===== config.mk =====
export PLATFORM = asap7
export DESIGN_NAME = mp_addsub_seq
export DESIGN_NICKNAME = d
export VERILOG_FILES = /design/src/rtl/mp_addsub_seq.sv
export SDC_FILE = /design/constraint.sdc
export NUM_CORES = 1
export LEC_CHECK = 0
export BUFFER_PORTS_ARGS = -buffer_cell BUFx2_ASAP7_75t_R
export CORE_MARGIN = 2
export CORE_UTILIZATION = 58
export CORNER = TC
export CTS_CLUSTER_DIAMETER = 30
export DETAILED_ROUTE_END_ITERATION = 10
export PLACE_DENSITY = 0.82
export SYNTH_ARGS = -nofsm -noshare
export SYNTH_HDL_FRONTEND = slang
export SYNTH_SLANG_ARGS = --single-unit
export TNS_END_PERCENT = 50

===== constraint.sdc =====
# times in ps, capacitances in fF
create_clock -name clk -period 832 [get_ports clk]
set_clock_uncertainty 20 [all_clocks]
set_input_delay 41.6 -clock clk [delete_from_list [all_inputs] [get_ports clk]]
set_output_delay 41.6 -clock clk [all_outputs]
set_load 2 [all_outputs]

===== src/rtl/mp_addsub_seq.sv =====
// Multi-precision add/subtract sequencer.
// Walks two NUM_WORDS*WORD_SIZE operands through the word-wide addsub stage,
// least-significant word first, one word per clock, chaining the carry.
// Optional feature macro: ADDSUB_SEQ_OVF_EN adds a registered two's-complement
// overflow output for the full-width operation.
//
// Handshake: start is looked at only in IDLE; the edge that sees start=1 there
// latches a_in/b_in/sub, after which those inputs may change freely. busy is
// high for exactly NUM_WORDS cycles, then done pulses for one cycle. start
// during RUN or DONE is dropped, never queued.

// Word-wide adder/subtractor. With sub=1 the carry-in is forced to 1 and y is
// inverted (x - y). With sub=0 the carry-in is cin when carry=1, else 0.
module addsub #(
  parameter int WORD_SIZE = 16
) (
  input  logic [WORD_SIZE-1:0] x,
  input  logic [WORD_SIZE-1:0] y,
  input  logic                 sub,
  input  logic                 carry,
  input  logic                 cin,
  output logic [WORD_SIZE-1:0] sum,
  output logic                 cout
);

  logic [WORD_SIZE-1:0] y_eff;
  logic                 c_eff;

  // Conditional inversion of y and carry-in selection, then the word add
  always_comb begin
    y_eff = sub ? ~y : y;
    c_eff = sub ? 1'b1 : (carry ? cin : 1'b0);
    {cout, sum} = {1'b0, x} + {1'b0, y_eff} + {{WORD_SIZE{1'b0}}, c_eff};
  end

endmodule

module mp_addsub_seq #(
  parameter int WORD_SIZE = 16,
  parameter int NUM_WORDS = 4
) (
  input  logic                           clk,
  input  logic                           rst,
  input  logic                           start,
  input  logic                           sub,
  input  logic [NUM_WORDS*WORD_SIZE-1:0] a_in,
  input  logic [NUM_WORDS*WORD_SIZE-1:0] b_in,
  output logic                           busy,
  output logic                           done,
  output logic [NUM_WORDS*WORD_SIZE-1:0] result,
  output logic                           carry_out,
  output logic                           zero,
  output logic [1:0]                     state_dbg
`ifdef ADDSUB_SEQ_OVF_EN
  ,
  output logic                           overflow
`endif
);

  localparam int IDX_W = $clog2(NUM_WORDS);
  localparam int TW    = NUM_WORDS * WORD_SIZE;
  localparam logic [IDX_W-1:0] LAST_IDX = IDX_W'(NUM_WORDS - 1);

  localparam logic [1:0] S_IDLE = 2'd0;
  localparam logic [1:0] S_RUN  = 2'd1;
  localparam logic [1:0] S_DONE = 2'd2;

  logic [1:0]           state;
  logic [IDX_W-1:0]     idx;
  logic                 carry_reg;
  logic                 op_sub;
  logic [TW-1:0]        a_reg;
  logic [TW-1:0]        b_reg;
  logic [TW-1:0]        result_reg;

  logic [WORD_SIZE-1:0] x_word;
  logic [WORD_SIZE-1:0] b_word;
  logic [WORD_SIZE-1:0] y_word;
  logic                 as_sub;
  logic                 as_carry;
  logic [WORD_SIZE-1:0] as_sum;
  logic                 as_cout;

  // Select the current operand words and set up addsub for this step. The
  // first word uses addsub's own subtract mode (inverted y, cin=1); later
  // words invert y here and chain carry_reg, since addsub would otherwise
  // force the carry-in to 1.
  always_comb begin
    x_word = '0;
    b_word = '0;
    for (int i = 0; i < NUM_WORDS; i++) begin
      if (idx == IDX_W'(i)) begin
        x_word = a_reg[i*WORD_SIZE +: WORD_SIZE];
        b_word = b_reg[i*WORD_SIZE +: WORD_SIZE];
      end
    end
    if (idx == '0) begin
      as_sub   = op_sub;
      as_carry = 1'b0;
      y_word   = b_word;
    end else begin
      as_sub   = 1'b0;
      as_carry = 1'b1;
      y_word   = op_sub ? ~b_word : b_word;
    end
  end

  addsub #(.WORD_SIZE(WORD_SIZE)) u_addsub (
    .x     (x_word),
    .y     (y_word),
    .sub   (as_sub),
    .carry (as_carry),
    .cin   (carry_reg),
    .sum   (as_sum),
    .cout  (as_cout)
  );

  // Sequencer: accept in IDLE, one word per cycle in RUN, one-cycle DONE
  always_ff @(posedge clk or posedge rst) begin
    if (rst) begin
      state      <= S_IDLE;
      idx        <= '0;
      carry_reg  <= 1'b0;
      op_sub     <= 1'b0;
      a_reg      <= '0;
      b_reg      <= '0;
      result_reg <= '0;
      carry_out  <= 1'b0;
      zero       <= 1'b0;
`ifdef ADDSUB_SEQ_OVF_EN
      overflow   <= 1'b0;
`endif
    end else begin
      case (state)
        S_IDLE: begin
          if (start) begin
            a_reg     <= a_in;
            b_reg     <= b_in;
            op_sub    <= sub;
            idx       <= '0;
            carry_reg <= 1'b0;
            state     <= S_RUN;
          end
        end
        S_RUN: begin
          for (int i = 0; i < NUM_WORDS; i++) begin
            if (idx == IDX_W'(i)) begin
              result_reg[i*WORD_SIZE +: WORD_SIZE] <= as_sum;
            end
          end
          carry_reg <= as_cout;
          if (idx == LAST_IDX) begin
            // Lower words were all written earlier in this operation
            carry_out <= as_cout;
            zero      <= (result_reg[(NUM_WORDS-1)*WORD_SIZE-1:0] == '0) &&
                         (as_sum == '0);
`ifdef ADDSUB_SEQ_OVF_EN
            overflow  <= (x_word[WORD_SIZE-1] == y_word[WORD_SIZE-1]) &&
                         (as_sum[WORD_SIZE-1] != x_word[WORD_SIZE-1]);
`endif
            state     <= S_DONE;
          end else begin
            idx <= idx + 1'b1;
          end
        end
        S_DONE: begin
          state <= S_IDLE;
        end
        default: begin
          state <= S_IDLE;
        end
      endcase
    end
  end

  assign busy      = (state == S_RUN);
  assign done      = (state == S_DONE);
  assign result    = result_reg;
  assign state_dbg = state;

endmodule

==> flow_summary.toml, run 1 <==
[floorplan]
fp.dieH_um = 21.4
rows = 63
start_util_pct = 59.7
dieArea_um2 = 459
chipWidth_um = 21.4
coreArea_um2 = 295
io_pins = 202

[routing]
drt_iter0_markers = 464
routed_wirelength_um = 4720
route.m3.wl_um = 2400
wl_m4_um = 661
drcViolationCount = 0
antenna_left = 0
vias = 14740
drt-vias-per-instance = 7.02
firstDrtPassIters = 4
m2_length_um = 1500
wl_per_cell_um = 2.25

[synthesis]
syn_area_um2 = 176
syn_area_per_cell_um2 = 0.146
synth_ff_type = "DFFASRHQNx1"
ys_types = 43
synth_seq_cells = 200
yosysSeqAreaShare_pct = 43.1
syn_inst = 1202
async_flop_share_pct = 100
yosys_warnings = 1

[cts]
insertion_delay_ps = 91
cts-root-buf = "BUFx4"
path_clk_slew_ps = 24
cts_buffer_depth = 2
cts_tree = "done"
h-tree-depth = 4
cts_resized = 0
cts_sinks = 200
cts_buffers = 17

[timing]
maxSlewViolCount = 27
rsz0062_at_grt = "no"
hold_viol_final = 0
slew_headroom_pct = -3.23
period_needed_ps = 720
tightest_slew_ps = 330
max_freq_ghz = 1.39
final.period_utilization_pct = 86.5
fin_setup_tns_ps = 0
finalSetupViolCount = 0

[layout]
nNetsFinal = 2095
drive_gt1_share_pct = 53.9
diodes = 0
syn_to_final_growth_pct = 32.8

[placed_design]
place_congestion = 0.576
port_buffers = 201
dp_hpwl_um = 2920

[setup_path]
end_kind = "flip-flop"
arrival_ps = 769
reg2reg_setup_slack_ps = 112
cp.required_ps = 881
crit_fanout = 29
startpoint_type = "flip-flop"
worstSetupPathType = "flip-flop to flip-flop"

[global_routing]
grt_max_degree = 170
grt.total_usage_pct = 11.5
grt_pass1_vias = 13039
grt_pass1_wl_um = 6870
gr-total-overflow = 0

[worst_hold_path]
min_path_type = "input pin to flip-flop"

[status]
violations = "slew limit"
status = "complete, but fails checks"

[run]
maxCapViolations = 0
==> critical path, cell delays in order, from the launching register on <==
cell and delay, ps:
DFFASRHQNx1 98, INVx2 50, BUFx3 60, OA211x2 67, NOR2x1 25, XNOR2x2 43, FAx1 33, INVx1 23
OAI21x1 15, NOR2x1 13, AO221x1 43, AO21x1 31, XNOR2x2 34, OR5x1 48, NOR3x1 16, AND5x1 42
AO32x1 25
==> layer usage <==
layer,share of wire (%),GRT usage (%),vias to the layer above
M5,3.2,2.85,0
M4,14,3.78,146
M3,51,23.8,1376
M2,32,25.8,7874
M1,-,-,5344
M7,0,0,-
M6,0,0,0
==> logic make-up after synthesis <==
logic type	count (synthesis)	synth area share [%]
AOI/OAI and AO/OA	374	25.9
xor gates and xnor gates	43	3.93
DFF	200	43.1
other	1	0.0248
and+or+nand+nor	381	19.8
adders and majority gates	13	1.05
buffers and inverters	190	6.29
==> cell usage in the layout, fill, tap and decap left out, types with 2 or more instances in the layout <==
| cell type | Yosys | final |
|---|---|---|
| MAJx2 | 11 | 11 |
| BUFx2 | 62 | 604 |
| AO221x1 | 5 | 5 |
| OA21x2 | 206 | 206 |
| OR4x1 | 5 | 5 |
| OA221x2 | 2 | 2 |
| XOR2x2 | 9 | 9 |
| BUFx3 | 6 | 8 |
| INVx4 | 0 | 3 |
| NAND2x1 | 228 | 228 |
| BUFx10 | 0 | 19 |
| AND2x2 | 42 | 42 |
| AOI22x1 | 6 | 6 |
| NOR3x1 | 5 | 5 |
| OR5x1 | 3 | 3 |
| OA211x2 | 42 | 42 |
| TIEHIx1 | 1 | 200 |
| AND4x1 | 13 | 13 |
| OAI22x1 | 4 | 4 |
| AO211x2 | 29 | 29 |
| OR2x2 | 36 | 36 |
| FAx1 | 2 | 2 |
| DFFASRHQNx1 | 200 | 200 |
| AO21x1 | 25 | 25 |
| AND3x1 | 6 | 6 |
| INVx3 | 1 | 4 |
| INVx1 | 114 | 113 |
| CKINVDCx5p33 | 0 | 3 |
| AOI21x1 | 6 | 6 |
| AOI211x1 | 22 | 22 |
| NOR2x1 | 21 | 21 |
| XNOR2x2 | 33 | 33 |
| INVx5 | 0 | 2 |
| AND5x1 | 7 | 7 |
| OA31x2 | 2 | 2 |
| NAND3x1 | 4 | 4 |
| OAI21x1 | 16 | 16 |
| AO22x1 | 8 | 8 |
| OR3x1 | 9 | 9 |
==> path summary, 6_finish.rpt <==
check	startpoint	end	cells past startpoint
setup / recovery	idx[1]$_DFFE_PP0P_	zero$_DFFE_PP0P_	16
hold / removal	b_in[4]	b_reg[4]$_DFFE_PP0P_	5
setup reg to reg	idx[1]$_DFFE_PP0P_	zero$_DFFE_PP0P_	16
hold reg to reg	carry_reg$_DFFE_PP0P_	carry_reg$_DFFE_PP0P_	1
max in group asynchronous	rst	result[55]$_DFFE_PP0P_	6
min in group asynchronous	rst	a_reg[34]$_DFFE_PP0P_	6
==> area by class of cell <==
| type | count | area, µm² |
|---|---|---|
| Clock buffer | 18 | 3.57 |
| Clock inverter | 13 | 2.35 |
| Fill cell | 1217 | 61.1 |
| Inverter | 116 | 5.16 |
| Multi-Input combinational cell | 811 | 89.1 |
| Sequential cell | 200 | 75.8 |
| Tap cell | 126 | 3.67 |
| Tie cell | 200 | 8.75 |
| Timing Repair Buffer | 615 | 45.3 |
==> synthesized netlist by cell type, types with 2 or more instances <==
library cell	n	area share (%)
AO221x1	5	0.41
OR5x1	3	0.20
XOR2x2	9	0.82
AND3x1	6	0.30
INVx1	114	2.8
AOI22x1	6	0.50
OR2x2	36	1.8
DFFASRHQNx1	200	43
NOR2x1	21	1.0
NOR3x1	5	0.46
OA221x2	2	0.27
AND2x2	42	2.1
BUFx6f	2	0.17
AOI211x1	22	2.2
OA211x2	42	2.8
MAJx2	11	0.82
BUFx2	62	2.6
OA31x2	2	0.25
OAI22x1	4	0.33
XNOR2x2	33	3.0
BUFx3	6	0.30
NAND2x1	228	11
OA21x2	206	12
AOI21x1	6	0.40
AO21x1	25	1.2
NAND3x1	4	0.36
OAI21x1	16	1.1
AND5x1	7	0.46
OR4x1	5	0.29
BUFx4f	3	0.20
AND4x1	13	0.75
AO22x1	8	0.60
OR3x1	9	0.45
AO211x2	29	3.8
FAx1	2	0.23
==> timing repair <==
| action | 4_1_cts | 5_1_grt |
|---|---|---|
| setup buffers | 0 | 0 |
| endpoints found under the hold margin | 161 | 31 |
| hold buffers | 342 | 61 |
==> per-stage QoR <==
| stage | instance area [µm²] | util [%] | worst slack [ps] | instances | hold slack (ps) |
|---|---|---|---|---|---|
| floorplan | 185 | - | 123 | 1401 | 32.3 |
| global placement | 198 | 67.3 | 139 | 1665 | 39.4 |
| detailed placement | 198 | 67.3 | 123 | 1665 | 38.8 |
| CTS | 229 | 77.8 | 122 | 2038 | -45.9 |
| global route | 234 | 79.3 | 93.2 | 2099 | -0.759 |
| finish | 234 | 79.3 | 112 | 2099 | 1.53 |
Power of run 1 is left out: the tool's default activity adds up to more than one toggle a clock period on the data nets, which glitch-free logic cannot reach.
==> run 2: changes to the inputs <==
CORE_UTILIZATION = 62   (was 58)
PLACE_DENSITY = 0.87   (was 0.82)
SYNTH_HIERARCHICAL = 1   (was not set)
SYNTH_MINIMUM_KEEP_SIZE = 0   (was not set)
clock period = 880 ps   (was 832 ps; I/O delays follow)
==> run 2 against run 1 <==
Die area fell by 7.1%. Non-clock buffer count fell by 9. Via count rose by 2.8%. Worst setup slack improved by 29 ps. Area after synthesis fell by 2.3%. Clock-buffer cell count rose by 1. Global-route usage rose by 1.8 points. The flow now finishes without violations. Synthesized cell count barely moved. Worst hold slack got worse by 1.4 ps. Critical endpoint unchanged. Flip-flop and latch count did not move. Sequential share of layout area rose by 0.92 points. Critical path depth rose by 3.
==> flow_summary.toml, run 2 <==
[routing]
drcViolationCount = 0
firstDrtPassIters = 4
drt-vias-per-instance = 7.27
routed_wirelength_um = 5180
route.m3.wl_um = 2720
wl_m4_um = 780
wl_per_cell_um = 2.49
antenna_left = 0
m2_length_um = 1460
drt_iter0_markers = 416
vias = 15149

[run]
maxCapViolations = 0

[global_routing]
grt_pass1_vias = 13453
grt.total_usage_pct = 13.4
grt_max_degree = 117
grt_pass1_wl_um = 7350
gr-total-overflow = 0

[cts]
cts-root-buf = "BUFx4"
cts_buffers = 17
cts_buffer_depth = 2
path_clk_slew_ps = 21
cts_sinks = 200
cts_tree = "done"
h-tree-depth = 4
insertion_delay_ps = 90

[placed_design]
dp.cells = 1663
dp_hpwl_um = 2860
port_buffers = 201
place_congestion = 0.581

[setup_path]
startpoint_type = "flip-flop"
path_delay_family = "compound AO/OA/AOI/OAI gates"
reg2reg_setup_slack_ps = 141
end_kind = "flip-flop"
max_stage_delay_ps = 75
reg2reg_from = "idx[0]$_DFFE_PP0P_"
arrival_ps = 788
r2r_end = "zero$_DFFE_PP0P_"
crit_fanout = 53
worstRegToRegCells = 19
cp.required_ps = 928
crit_buf_inv = 1
worstSetupPathType = "flip-flop to flip-flop"
startpoint = "idx[0]$_DFFE_PP0P_"
crit_slowest_cell = "DFFASRHQNx1"
crit_chain = "BUFx6f -> NAND2x1 -> OA211x2 -> AO21x1 -> XNOR2x2 -> XNOR2x2 -> FAx1 -> FAx1 -> AND2x2 -> MAJx2 -> OR3x1 -> AO22x2 -> OA221x2 -> OA21x2 -> XNOR2x1 -> OR4x1 -> NOR2x1 -> AND4x1 -> AO31x2"

[layout]
fillers = 968
syn_to_final_growth_pct = 32.2
mostFrequentLayoutCells = "592 x BUFx2, 217 x NAND2x1, 204 x OA21x2"
drive_gt1_share_pct = 52.5
register_area_um2 = 75.8
diodes = 0
final_util_pct = 83.2
multiInputGateArea_um2 = 82.6
nNetsFinal = 2085
final_common_cell = "BUFx2"
stdcell_count = 2085

[floorplan]
start_util_pct = 63.0
io_pins = 202
coreArea_um2 = 273
fp.dieH_um = 20.7
dieArea_um2 = 427
rows = 61
chipWidth_um = 20.7

[timing]
hold_viol_final = 0
tightest_slew_ps = 265
rsz0062_at_grt = "no"
finalSetupViolCount = 0
maxSlewViolCount = 0
period_needed_ps = 739
slew_headroom_pct = 17.2
max_freq_ghz = 1.35
fin_setup_tns_ps = 0
final.period_utilization_pct = 84.0

[status]
status = "complete, no violations"

[synthesis]
syn_area_per_cell_um2 = 0.143
synth_seq_cells = 200
synth_xor_area_share_pct = 5.94
syn_area_um2 = 172
synth.most_common_cell = "NAND2x1"
ys_top_cells_by_area = "DFFASRHQNx1 44%, OA21x2 12%, NAND2x1 11%"
yosys.area_share.adder_pct = 0.628
yosysSeqAreaShare_pct = 44.1
async_flop_share_pct = 100
syn_inst = 1201
yosysTopAreaCell = "DFFASRHQNx1"
yosys-top-cells-count = "217 x NAND2x1, 204 x OA21x2, 200 x DFFASRHQNx1"
synth_comb_area_leader = "compound AO/OA/AOI/OAI gates"
yosys.area_share.simple_pct = 18.0
synth_ff_type = "DFFASRHQNx1"
synth_top_area_share_pct = 44.1
ys_types = 47
synth_compound_area_share_pct = 23.4
yosys_warnings = 33

[worst_hold_path]
min_path_type = "input pin to async pin"
-- run 2: cell count changes after synthesis, sizes merged, moves of 6 or more --
cell,previous run,this run
AND2,43,15
AO21,25,70
AO211,29,0
AO221,5,11
AOI211,22,2
AOI22,6,0
INV,116,130
MAJ,11,5
NAND2,228,220
OAI21,16,37
OR2,36,53
XNOR2,34,60
XOR2,9,3
-- run 2: layout make-up --
cell class / instances / share of cell area [%]
Clock buffer: 19 / 1.66
Clock inverter: 12 / 1.02
Inverter: 130 / 2.57
Multi-Input combinational cell: 796 / 36.3
Sequential cell: 200 / 33.4
Tap cell: 122 / 1.57
Tie cell: 200 / 3.85
Timing Repair Buffer: 606 / 19.6
-- run 2: how the worst max path moves through the flow --
| stage | cells after the start | end |
|---|---|---|
| 3_3_place_gp | 19 | zero$_DFFE_PP0P_ |
| 4_1_cts | 19 | zero$_DFFE_PP0P_ |
| 6_report | 19 | zero$_DFFE_PP0P_ |
| 5_1_grt | 19 | zero$_DFFE_PP0P_ |
| 2_1_floorplan | 20 | zero$_DFFE_PP0P_ |
| 3_5_place_dp | 19 | zero$_DFFE_PP0P_ |
-- run 2: per-stage QoR --
stage / instance area [µm²] / setup WS, ps / hold slack [ps]
floorplan: 181 / 161 / 34.7
global placement: 193 / 165 / 49.6
detailed placement: 193 / 158 / 49.6
CTS: 224 / 150 / -42.4
global route: 227 / 126 / 1.37
finish: 227 / 141 / 0.161
-- run 2: routing by layer --
metal	share of wire, %	track usage (%)
M7	0.077	0.0262
M6	0.019	0.0842
M5	4.1	4.15
M4	15	4.10
M3	53	29.2
M2	28	27.5
-- run 2: worst min-delay path, cell delays in order --
cell   delay (ps)
BUFx2          15
BUFx2          17
BUFx2          20
INVx4          54
-- run 2: kinds of logic after synthesis --
family	count (synthesis)
other	1
buffers and inverters	204
AOI/OAI and AO/OA	379
adders and majority gates	7
and+or+nand+nor	347
xor gates and xnor gates	63
DFF	200
-- run 2: repair_timing --
| item | CTS | global route |
|---|---|---|
| hold buffers | 342 | 49 |
| setup buffers | 0 | 0 |
| gates resized for setup | 0 | 0 |
| hold endpoints to repair | 207 | 93 |
Power of run 2 is left out for the same reason.
